`src/rtl/core4_cpu_oci_dct_packer_if.sv`:
```
// rtl/core4_cpu_oci_dct_packer_if.sv - packed DCT word output stream (valid/ready)
interface core4_cpu_oci_dct_packer_if;
    logic        dct_valid;
    logic        dct_ready;
    logic [29:0] dct_buffer;
    logic [3:0]  dct_count;

    modport master (
        output dct_valid,
        output dct_buffer,
        output dct_count,
        input  dct_ready
    );

    modport slave (
        input  dct_valid,
        input  dct_buffer,
        input  dct_count,
        output dct_ready
    );
endinterface

```
`src/rtl/core4_cpu_oci_dct_packer.sv`:
```
// rtl/core4_cpu_oci_dct_packer.sv - packs 2-bit DCT trace frames into 30-bit words, sequences end-of-test drain
module core4_cpu_oci_dct_packer #(
    parameter int DROP_W = 8
) (
    input  logic                       clk,
    input  logic                       reset,
    input  logic                       trc_on,
    input  logic                       trc_valid,
    input  logic [1:0]                 trc_code,
    input  logic                       flush,
    input  logic                       sim_end_req,
    core4_cpu_oci_dct_packer_if.master dct,
    output logic                       overflow,
    output logic [DROP_W-1:0]          drop_count,
    output logic                       test_ending,
    output logic                       test_has_ended
);

    localparam logic [1:0] ST_RUN    = 2'd0;
    localparam logic [1:0] ST_DRAIN  = 2'd1;
    localparam logic [1:0] ST_ENDING = 2'd2;
    localparam logic [1:0] ST_ENDED  = 2'd3;

    logic [1:0]  state;
    logic [29:0] acc;
    logic [3:0]  acc_cnt;
    logic        flush_pending;

    logic        accept, can_load, flush_eff, full, load, drop, pend_nxt;
    logic [29:0] frame_word, appended, load_word, acc_nxt;
    logic [3:0]  n, load_cnt, cnt_nxt;

    always_comb begin
        accept     = trc_on & trc_valid & (trc_code != 2'b00) & (state == ST_RUN);
        can_load   = !dct.dct_valid | dct.dct_ready;
        flush_eff  = flush | flush_pending | (state == ST_DRAIN);
        full       = (acc_cnt == 4'd15);
        frame_word = {28'b0, trc_code} << {acc_cnt, 1'b0};
        appended   = accept ? (acc | frame_word) : acc;
        n          = acc_cnt + {3'b0, accept};

        load      = 1'b0;
        drop      = 1'b0;
        load_word = appended;
        load_cnt  = n;
        acc_nxt   = appended;
        cnt_nxt   = n;

        if (full) begin
            // Stalled full word: a frame arriving with the load restarts the accumulator at slot 0.
            load_word = acc;
            load_cnt  = 4'd15;
            if (can_load) begin
                load    = 1'b1;
                acc_nxt = accept ? {28'b0, trc_code} : 30'b0;
                cnt_nxt = accept ? 4'd1 : 4'd0;
            end else begin
                acc_nxt = acc;
                cnt_nxt = 4'd15;
                drop    = accept;
            end
        end else if (can_load && (n == 4'd15 || (flush_eff && n != 4'd0))) begin
            load    = 1'b1;
            acc_nxt = 30'b0;
            cnt_nxt = 4'd0;
        end

        if (load)
            pend_nxt = 1'b0;
        else if (flush && cnt_nxt != 4'd0)
            pend_nxt = 1'b1;
        else if (cnt_nxt == 4'd0)
            pend_nxt = 1'b0;
        else
            pend_nxt = flush_pending;
    end

    always_ff @(posedge clk) begin
        if (reset) begin
            state          <= ST_RUN;
            acc            <= 30'b0;
            acc_cnt        <= 4'd0;
            flush_pending  <= 1'b0;
            dct.dct_valid  <= 1'b0;
            dct.dct_buffer <= 30'b0;
            dct.dct_count  <= 4'd0;
            overflow       <= 1'b0;
            drop_count     <= '0;
            test_ending    <= 1'b0;
            test_has_ended <= 1'b0;
        end else begin
            acc           <= acc_nxt;
            acc_cnt       <= cnt_nxt;
            flush_pending <= pend_nxt;

            if (load) begin
                dct.dct_valid  <= 1'b1;
                dct.dct_buffer <= load_word;
                dct.dct_count  <= load_cnt;
            end else if (dct.dct_ready) begin
                dct.dct_valid  <= 1'b0;
            end

            if (drop) begin
                overflow <= 1'b1;
                if (drop_count != {DROP_W{1'b1}})
                    drop_count <= drop_count + DROP_W'(1);
            end

            test_ending <= 1'b0;
            case (state)
                ST_RUN: begin
                    if (sim_end_req)
                        state <= ST_DRAIN;
                end
                ST_DRAIN: begin
                    // Drain is complete once nothing is buffered and the last word has been taken.
                    if (acc_cnt == 4'd0 && !dct.dct_valid) begin
                        state       <= ST_ENDING;
                        test_ending <= 1'b1;
                    end
                end
                ST_ENDING: begin
                    state          <= ST_ENDED;
                    test_has_ended <= 1'b1;
                end
                default: state <= ST_ENDED;
            endcase
        end
    end

endmodule

```
`src/flat_wrapper.sv`:
```
// flat-port wrapper written by rule: the top's interface ports become plain ports
module core4_cpu_oci_dct_packer_flat 
#(
    parameter int DROP_W = 8
)
  (clk, reset, trc_on, trc_valid, trc_code, flush, sim_end_req, overflow, drop_count, test_ending, test_has_ended, dct_dct_valid, dct_dct_buffer, dct_dct_count, dct_dct_ready);
  core4_cpu_oci_dct_packer_if dct_i ();
  input  logic clk;
  input  logic reset;
  input  logic trc_on;
  input  logic trc_valid;
  input  logic [1:0] trc_code;
  input  logic flush;
  input  logic sim_end_req;
  output logic overflow;
  output logic [DROP_W-1:0] drop_count;
  output logic test_ending;
  output logic test_has_ended;
  output wire logic [$bits(dct_i.dct_valid)-1:0] dct_dct_valid;
  output wire logic [$bits(dct_i.dct_buffer)-1:0] dct_dct_buffer;
  output wire logic [$bits(dct_i.dct_count)-1:0] dct_dct_count;
  input wire logic [$bits(dct_i.dct_ready)-1:0] dct_dct_ready;
  assign dct_dct_valid = dct_i.dct_valid;
  assign dct_dct_buffer = dct_i.dct_buffer;
  assign dct_dct_count = dct_i.dct_count;
  assign dct_i.dct_ready = dct_dct_ready;
  core4_cpu_oci_dct_packer #(.DROP_W(DROP_W)) u_core (.clk(clk), .reset(reset), .trc_on(trc_on), .trc_valid(trc_valid), .trc_code(trc_code), .flush(flush), .sim_end_req(sim_end_req), .dct(dct_i), .overflow(overflow), .drop_count(drop_count), .test_ending(test_ending), .test_has_ended(test_has_ended));
endmodule
```
`config.mk`:
```
export PLATFORM = ihp-sg13g2
export DESIGN_NAME = core4_cpu_oci_dct_packer_flat
export DESIGN_NICKNAME = d
export VERILOG_FILES = /design/src/rtl/core4_cpu_oci_dct_packer_if.sv /design/src/rtl/core4_cpu_oci_dct_packer.sv /design/src/flat_wrapper.sv
export SDC_FILE = /design/constraint.sdc
export NUM_CORES = 1
export LEC_CHECK = 0
export ABC_AREA = 1
export BUFFER_PORTS_ARGS = -buffer_cell sg13g2_buf_2
export CORE_MARGIN = 22
export CORE_UTILIZATION = 59
export CTS_BUF_LIST = sg13g2_buf_8
export DETAILED_ROUTE_END_ITERATION = 8
export PLACE_DENSITY_LB_ADDON = 0.05
export SYNTH_ARGS = -nofsm -noshare
export SYNTH_HDL_FRONTEND = slang
export SYNTH_SLANG_ARGS = --single-unit
```
`constraint.sdc`:
```
create_clock -name clk -period 1.64 [get_ports clk]
set_input_delay 0.082 -clock clk [delete_from_list [all_inputs] [get_ports clk]]
set_output_delay 0.082 -clock clk [all_outputs]
set_load 0.03 [all_outputs]
```
Word level (Yosys, flattened, before mapping)
Index checks and enable logic that the tools add are counted.
Widths: inputs -> output; s select.

word-level totals
  flip-flop bits (word level) = 83
  bits in latches = 0
  bits in writable memories = 0
  memory bits (read-only) = 0
  input port bits = 9
  output and inout bits = 46
  logic and storage cells = 72
  memories = 0

operators by class
  $add $sub $neg = 2
  multiply operators = 0
  div/mod/pow operators = 0
  $lt $le $gt $ge = 0
  equality and inequality tests = 8
  shift-type cells = 1
  multiplexer cells = 24
  bitwise gates (word level) = 8
  reduce and logical (&&, ||, !) cells = 18

operators by type and width
  kind                 number
  $mux 30              5
  $or 30x30->30        1
  $shl 2x5->30         1
  $mux 4               4
  $mux 1               11
  $add 8x1->8 const B  1
  $eq 4x4->1 const B   2
  $logic_not 4->1      2
  $ne 8x8->1 const B   1
  $reduce_bool 4->1    2
  $mux 2               3
  $reduce_bool 2->1    3
  $add 4x1->4          1
  $logic_and 1x1->1    4
  $ne 2x2->1 const B   2
  $pmux 2 s2           1
  $reduce_and 2->1     2
  $reduce_or 2->1      2
  $and 1x1->1          3
  $or 1x1->1           3
  $eq 2x1->1 const B   1
  $eq 2x2->1 const B   1
  $logic_not 2->1      1
  $ne 2x1->1 const B   1
  3 further kinds      3

Depth between registers and ports, before layout
Gate-level depths: netlist (run 1).

  depth after elaboration = 13
  depth in mapped cells = 14

Worst setup path after synthesis (run 1)
Ideal clock, no wire load.

  kind = flip-flop to flip-flop
  start point = register u_core.state[1]
  end point = register u_core.dct.dct_buffer[19] (netlist name)
  setup time = 0.124 ns
  data arrival time = 1.192 ns
  required time = 1.516 ns
  path slack = 0.324 ns
  cell stages (with the launch flop) = 13
  buffers on the path = 3
  period minus slack after synthesis = 1.316 ns
  cell sequence = dfrbpq_1 nor2_2 nand2_2 xnor2_1 nand2b_1 a21oi_2 nand2_2 nand2_2 nand2_2 buf_8 buf_16 buf_8 a21oi_1

on the way
  cells in the longest elaborated chain, start to end = 9
  elaborated cells on any way between the ends = 14
  those cells by class = add/sub: 1; eq/ne: 2; mux: 4; bitwise: 2; reduce/logical: 5

RTL lines
  element                 RTL line                         source
  from (decl)             core4_cpu_oci_dct_packer.sv:24   logic [1:0] state;
  from (signal assigned)  core4_cpu_oci_dct_packer.sv:80   state <= ST_RUN;
  from (signal assigned)  core4_cpu_oci_dct_packer.sv:114  state <= ST_DRAIN;
  from (signal assigned)  core4_cpu_oci_dct_packer.sv:119  state <= ST_ENDING;
  $logic_not 2->1         core4_cpu_oci_dct_packer.sv:34   accept = trc_on & trc_valid & (trc_code != 2'b00) & (state == ST_RUN);
  $and 1x1->1             core4_cpu_oci_dct_packer.sv:34
  $add 4x1->4             core4_cpu_oci_dct_packer.sv:40   n = acc_cnt + {3'b0, accept};
  $reduce_bool 4->1       core4_cpu_oci_dct_packer.sv:62   end else if (can_load && (n == 4'd15 || (flush_eff && n != 4'd0))) begin
  $logic_and 1x1->1       core4_cpu_oci_dct_packer.sv:62
  $logic_or 1x1->1        core4_cpu_oci_dct_packer.sv:62
  $logic_and 1x1->1       core4_cpu_oci_dct_packer.sv:62
  $mux 1                  core4_cpu_oci_dct_packer.sv:62
  $mux 1                  core4_cpu_oci_dct_packer.sv:49   if (full) begin

Parallel ways exist; a longest one is shown, timed or not.
A chain may end at the register's enable or synchronous reset.

Worst setup path after layout (run 1)
  start point = register u_core.state[1]
  end point = register u_core.dct.dct_buffer[19] (netlist name)

on the way
  cells in the longest elaborated chain, start to end = 9
  elaborated cells on any way between the ends = 14
  those cells by class = add/sub: 1; eq/ne: 2; mux: 4; bitwise: 2; reduce/logical: 5

RTL lines
  element            RTL line
  $logic_not 2->1    core4_cpu_oci_dct_packer.sv:34
  $and 1x1->1        core4_cpu_oci_dct_packer.sv:34
  $add 4x1->4        core4_cpu_oci_dct_packer.sv:40
  $reduce_bool 4->1  core4_cpu_oci_dct_packer.sv:62
  $logic_and 1x1->1  core4_cpu_oci_dct_packer.sv:62
  $logic_or 1x1->1   core4_cpu_oci_dct_packer.sv:62
  $logic_and 1x1->1  core4_cpu_oci_dct_packer.sv:62
  $mux 1             core4_cpu_oci_dct_packer.sv:62
  $mux 1             core4_cpu_oci_dct_packer.sv:49

Parallel ways exist; a longest one is shown, timed or not.

==> run metrics, run 1 <==
outcome=complete, but fails checks; failing checks=fanout limit; Post-Synthesis Cells=470; I/O Buffers=54; top cells by area, synth=dfrbpq_1 (55%), o21ai_1 (8.5%), inv_1 (6.2%); Final Max Tran Viols=0; Final Net Count=661; crit path from=u_core.state[1]; Core Area=12300 µm²; die area=24300 µm²; clk slew on worst S/H paths=0.03 ns; HP Start=reset; fin crit share=94.0%; CTS tree=built; commonest cells after routing, fill and taps aside=inv_1 (97), tiehi (83), dfrbpq_1 (81), o21ai_1 (69), buf_2 (61); post-placement cell count=622; Root Buffer=buf_8; largest net degree at the start of global routing=17; Main synth FF type=dfrbpq_1; n_diodes=0; worst slew pin tran=0.298 ns; RR Startpoint=u_core.state[1]; Yosys warning count=1; WHS=0.0423 ns; CTS Hold Buffers Added=0; first-pass GRT wire length=21800 µm; # Max-Cap Violations=0; DRC=0; initial core utilization=60.4%; Max clock buf depth=2; worst skew pair latency=0.23 ns; max-fanout violation count=1; final setup fails=0; critical path endpoint category=flop; vias=3546; Worst Path Required=1.74 ns; critical path type=reg2reg; share of cells above drive strength 1=15.1%; Worst VDD drop=10.4 mV; slew margin rel.=88.1%; slowest stage delay, CP=0.20 ns; drt via density=5.35; Post-Syn Area=7410 µm²; Worst Path Buf+Inv=3; Post-DP HPWL=10600 µm; slowest CP cell=dfrbpq_2; fin cells=663; Clock Skew=0.00452 ns; minimum clock period=1.54 ns; RD Place Congestion=0.496; PD cells=537 nW/µm²; Die H=156 µm; Total GRT Usage=7.84%; Static Leak=241 nW; area growth from synthesis to layout=22.0%; synth unique cells=28; H-tree depth=4; Detailed Routing Iterations Pass 1=4; DRT iter0 DRCs=188; Most Frequent Cell on Critical Path=nand2_2; die width=156 µm; initial antenna violation count=0; Sum Neg Setup Slack=0 ns; Setup crit start kind=flop; CP delay by family, top=simple AND/OR/NAND/NOR gates; total power=0.00485 W; utilization after layout=73.7%; sequential share of the synthesized area=54.9%; cell breakdown of the critical path=nor2_2 -> nand2_2 -> xnor2_1 -> a21oi_1 -> nand3_1 -> nand2_2 -> nand2_2 -> nand2_2 -> buf_4 -> buf_8 -> buf_1 -> o21ai_1 -> a21oi_1; Seq cells post-synth=83; leading area contributor after synthesis=dfrbpq_1; site row count=29; share of the synthesized area in the top cell type=54.9%; worst min path class=in2reg; Routed WL=13500 µm; fmax=649 MHz; Well Taps=0; Clock Sinks=83; worst path arrival time=1.64 ns; Wirelength per Cell=20.4 µm; Routed Antenna Nets=0; worst-path fanout max=8; CTS buffer count=17; IO Count=55; vias in the first global route=3599; synthesized area per cell=15.8 µm²; commonest non-fill, non-tap cell in the layout=inv_1; final hold violation count=0; grt ovf=0
## flip-flops by register name, indices dropped and copies added, names as in the netlist
name and count:
u_core.test_ending 1, u_core.acc 30, u_core.overflow 1, u_core.flush_pending 1, u_core.dct.dct_count 4, u_core.acc_cnt 4
u_core.state 2, u_core.drop_count 8, u_core.dct.dct_valid 1, u_core.test_has_ended 1, u_core.dct.dct_buffer 30
## where the power goes
group	total, W	switching (W)	internal [W]
registers	0.00297	0.0000432	0.00293
clock network	0.00131	0.000536	0.000778
logic	0.000564	0.000371	0.000193
total	0.00485	0.000950	0.00390
## per-layer routing
metal	vias to the layer above	wire length, µm	track usage, %	share of wire [%]
Metal1	1901	-	-	-
Metal4	2	609	0	4.5
Metal3	96	5560	11.4	41
Metal2	1547	7370	21.1	54
Metal5	-	11	0	0.081
## stage by stage
stage | setup slack, ns | instance area, µm²
6_report | 0.0989 | 9040
5_1_grt | -0.0193 | 9040
4_1_cts | 0.0117 | 8960
3_5_place_dp | 0.0253 | 8470
3_3_place_gp | 0.130 | 8470
2_1_floorplan | 0.324 | 8000
## synth_stat cells (2+ instances only)
| cell type | number |
|---|---|
| inv_1 | 84 |
| dfrbpq_1 | 83 |
| o21ai_1 | 69 |
| nor2_1 | 51 |
| a21oi_1 | 45 |
| a22oi_1 | 28 |
| nand2_1 | 25 |
| buf_1 | 14 |
| nor3_1 | 13 |
| nand3_1 | 11 |
| buf_8 | 7 |
| nor2_2 | 6 |
| nand2_2 | 5 |
| nor2b_1 | 5 |
| nand2b_1 | 3 |
| nand4_1 | 3 |
| a21oi_2 | 2 |
| and3_1 | 2 |
| buf_16 | 2 |
| buf_2 | 2 |
| buf_4 | 2 |
| xnor2_1 | 2 |
## path summary, 6_finish.rpt
check	depth (start not counted)	slack [ns]	to
worst min register to register	2	0.28	u_core.test_has_ended
worst max-delay path	13	0.1	u_core.dct.dct_buffer[19]
worst max register to register	13	0.1	u_core.dct.dct_buffer[19]
worst min-delay path	2	0.04	u_core.overflow
## layout make-up
| cell class | instances | area, µm² |
|---|---|---|
| multi-input combinational | 274 | 2460 |
| tie | 83 | 602 |
| clock buffer | 17 | 401 |
| timing repair buffer | 108 | 965 |
| fill | 616 | 3220 |
| inverter | 85 | 464 |
| sequential | 83 | 4070 |
| clock inverter | 13 | 70.8 |
## timing repair
item	in CTS	in global routing
resized for setup	0	2
setup buffers	2	9
gates cloned	0	0
pin swaps	3	4
endpoints found under the setup margin	4	65
## logic make-up after synthesis
kind of cell | Yosys count | share of synthesized area [%]
buffers and inverters | 112 | 11.7
AO/OA/AOI/OAI | 146 | 18.8
flip-flops | 83 | 54.9
other | 1 | 0.0980
AND/OR/NAND/NOR | 126 | 14.0
XOR/XNOR | 2 | 0.392
Power figures use the tool's default switching activity.
==> run 2: changes to the inputs <==
--- a/config.mk
+++ b/config.mk
@@ -7,8 +7,10 @@
 export LEC_CHECK = 0
 export ABC_AREA = 1
 export BUFFER_PORTS_ARGS = -buffer_cell sg13g2_buf_2
+export CELL_PAD_IN_SITES_DETAIL_PLACEMENT = 1
+export CELL_PAD_IN_SITES_GLOBAL_PLACEMENT = 2
 export CORE_MARGIN = 22
-export CORE_UTILIZATION = 59
+export CORE_UTILIZATION = 39
 export CTS_BUF_LIST = sg13g2_buf_8
 export DETAILED_ROUTE_END_ITERATION = 8
 export PLACE_DENSITY_LB_ADDON = 0.05
==> run metrics, run 2 (synthesis gave the netlist of run 1 again) <==
fillers=1349; IO Count=55; drt via density=5.32; total power=0.00489 W; Clock Skew=0.00784 ns; fin crit share=94.2%; DRT iter0 DRCs=142; Worst VDD drop=6.86 mV; Routed WL=15700 µm; Metal2 WL=8680 µm; CTS tree=built; die area=33100 µm²; share of cells above drive strength 1=15.5%; Metal3 WL=6820 µm; critical path endpoint category=flop; slowest CP cell=dfrbpq_1; outcome=complete, but fails checks; slew margin rel.=90.7%; first-pass GRT wire length=24800 µm; Core Area=18700 µm²; area growth from synthesis to layout=22.4%; post-placement cell count=629; WHS=0.00916 ns; max-fanout violation count=1; vias in the first global route=3833; worst path arrival time=1.65 ns; initial antenna violation count=0; setup ws final=0.0951 ns; worst-path fanout max=7; Clock Sinks=83; Detailed Routing Iterations Pass 1=4; CP delay by family, top=simple AND/OR/NAND/NOR gates; RSZ-0062 raised after global routing=no; DRC=0; Static Leak=576 nW; PD cells=539 nW/µm²; Metal4 wire len=223 µm; Max clock buf depth=2; FF-to-FF setup slack=0.1 ns; Total GRT Usage=6.62%; cell breakdown of the critical path=nor2_2 -> nand2_2 -> xnor2_1 -> a21oi_1 -> nand3_1 -> nand2_2 -> nand2_2 -> nand2_2 -> buf_8 -> buf_4 -> buf_1 -> a21oi_1; final hold violation count=0; Well Taps=0; Final Net Count=663; critical path type=reg2reg; final setup fails=0; CTS buffer count=17; vias=3535; Final Max Tran Viols=0; minimum clock period=1.54 ns; largest registers=u_core.acc: 30 flops, u_core.dct.dct_buffer: 30 flops, u_core.drop_count: 8 flops; largest net degree at the start of global routing=17; commonest non-fill, non-tap cell in the layout=inv_1; H-tree depth=4; initial core utilization=39.6%; grt ovf=0; # Max-Cap Violations=0; n_diodes=0; Sum Neg Setup Slack=0 ns; die width=182 µm; worst min path class=in2reg; commonest cells after routing, fill and taps aside=inv_1 (97), dfrbpq_1 (83), tiehi (83), o21ai_1 (69), buf_2 (61); Most Frequent Cell on Critical Path=nand2_2; fin cells=665; clk slew on worst S/H paths=0.03 ns; Worst Path Buf+Inv=3; I/O Buffers=54; slowest stage delay, CP=0.19 ns; pre-CTS setup slack=0.0196 ns; site row count=36; Post-DP HPWL=12600 µm; Routed Antenna Nets=0; Root Buffer=buf_8; worst skew pair latency=0.23 ns; Wirelength per Cell=23.6 µm; Die H=182 µm; failing checks=fanout limit; worst slew pin tran=0.234 ns; Worst Path Required=1.75 ns; Setup crit start kind=flop; fmax=647 MHz; RD Place Congestion=0.502
## run 2: power breakdown
| part | switching [W] | internal (W) |
|---|---|---|
| Combinational | 0.000378 | 0.000197 |
| Sequential | 0.0000438 | 0.00293 |
| Clock | 0.000564 | 0.000778 |
## run 2: per-stage QoR
stage | util, % | area [µm²]
floorplan | - | 8000
finish | 48.5 | 9070
detailed placement | 45.6 | 8530
global route | 48.5 | 9070
global placement | 45.6 | 8530
CTS | 48.2 | 9000
## run 2: cell type report
cell class                      count  area (µm²)  area share, %
Timing Repair Buffer              110         992           10.9
Inverter                           85         464           5.12
Multi-Input combinational cell    274        2470           27.3
Clock buffer                       17         401           4.42
Clock inverter                     13        70.8          0.780
Sequential cell                    83        4070           44.8
Tie cell                           83         602           6.64
## run 2: per-layer routing
metal	vias up	part of all wire, %	track usage [%]
Metal4	0	1.4	0.0817
Metal2	1588	55	16.7
Metal5	-	0	0
Metal3	48	43	10.4
Metal1	1899	-	-
## run 2: worst register-to-register path, stage by stage, from the launching register on
cell      delay [ns]
dfrbpq_1        0.19
nor2_2          0.12
nand2_2         0.09
xnor2_1         0.16
a21oi_1         0.12
nand3_1         0.14
nand2_2         0.06
nand2_2         0.06
nand2_2         0.06
buf_8           0.10
buf_4           0.11
buf_1           0.13
a21oi_1         0.09
## run 2: path summary, 6_finish.rpt
path | end | startpoint | cells past startpoint
max | u_core.dct.dct_buffer[3] | u_core.state[1] | 12
min | u_core.acc[16] | reset | 2
max reg2reg | u_core.dct.dct_buffer[3] | u_core.state[1] | 12
min reg2reg | u_core.dct.dct_buffer[2] | u_core.dct.dct_buffer[2] | 2
## run 2: repair_timing
item / 4_1_cts / 5_1_grt
resized for setup: 0 / 6
setup endpoints to repair: 0 / 61
hold endpoints to repair: 0 / 0
setup buffers: 0 / 6
hold buffers: 0 / 0
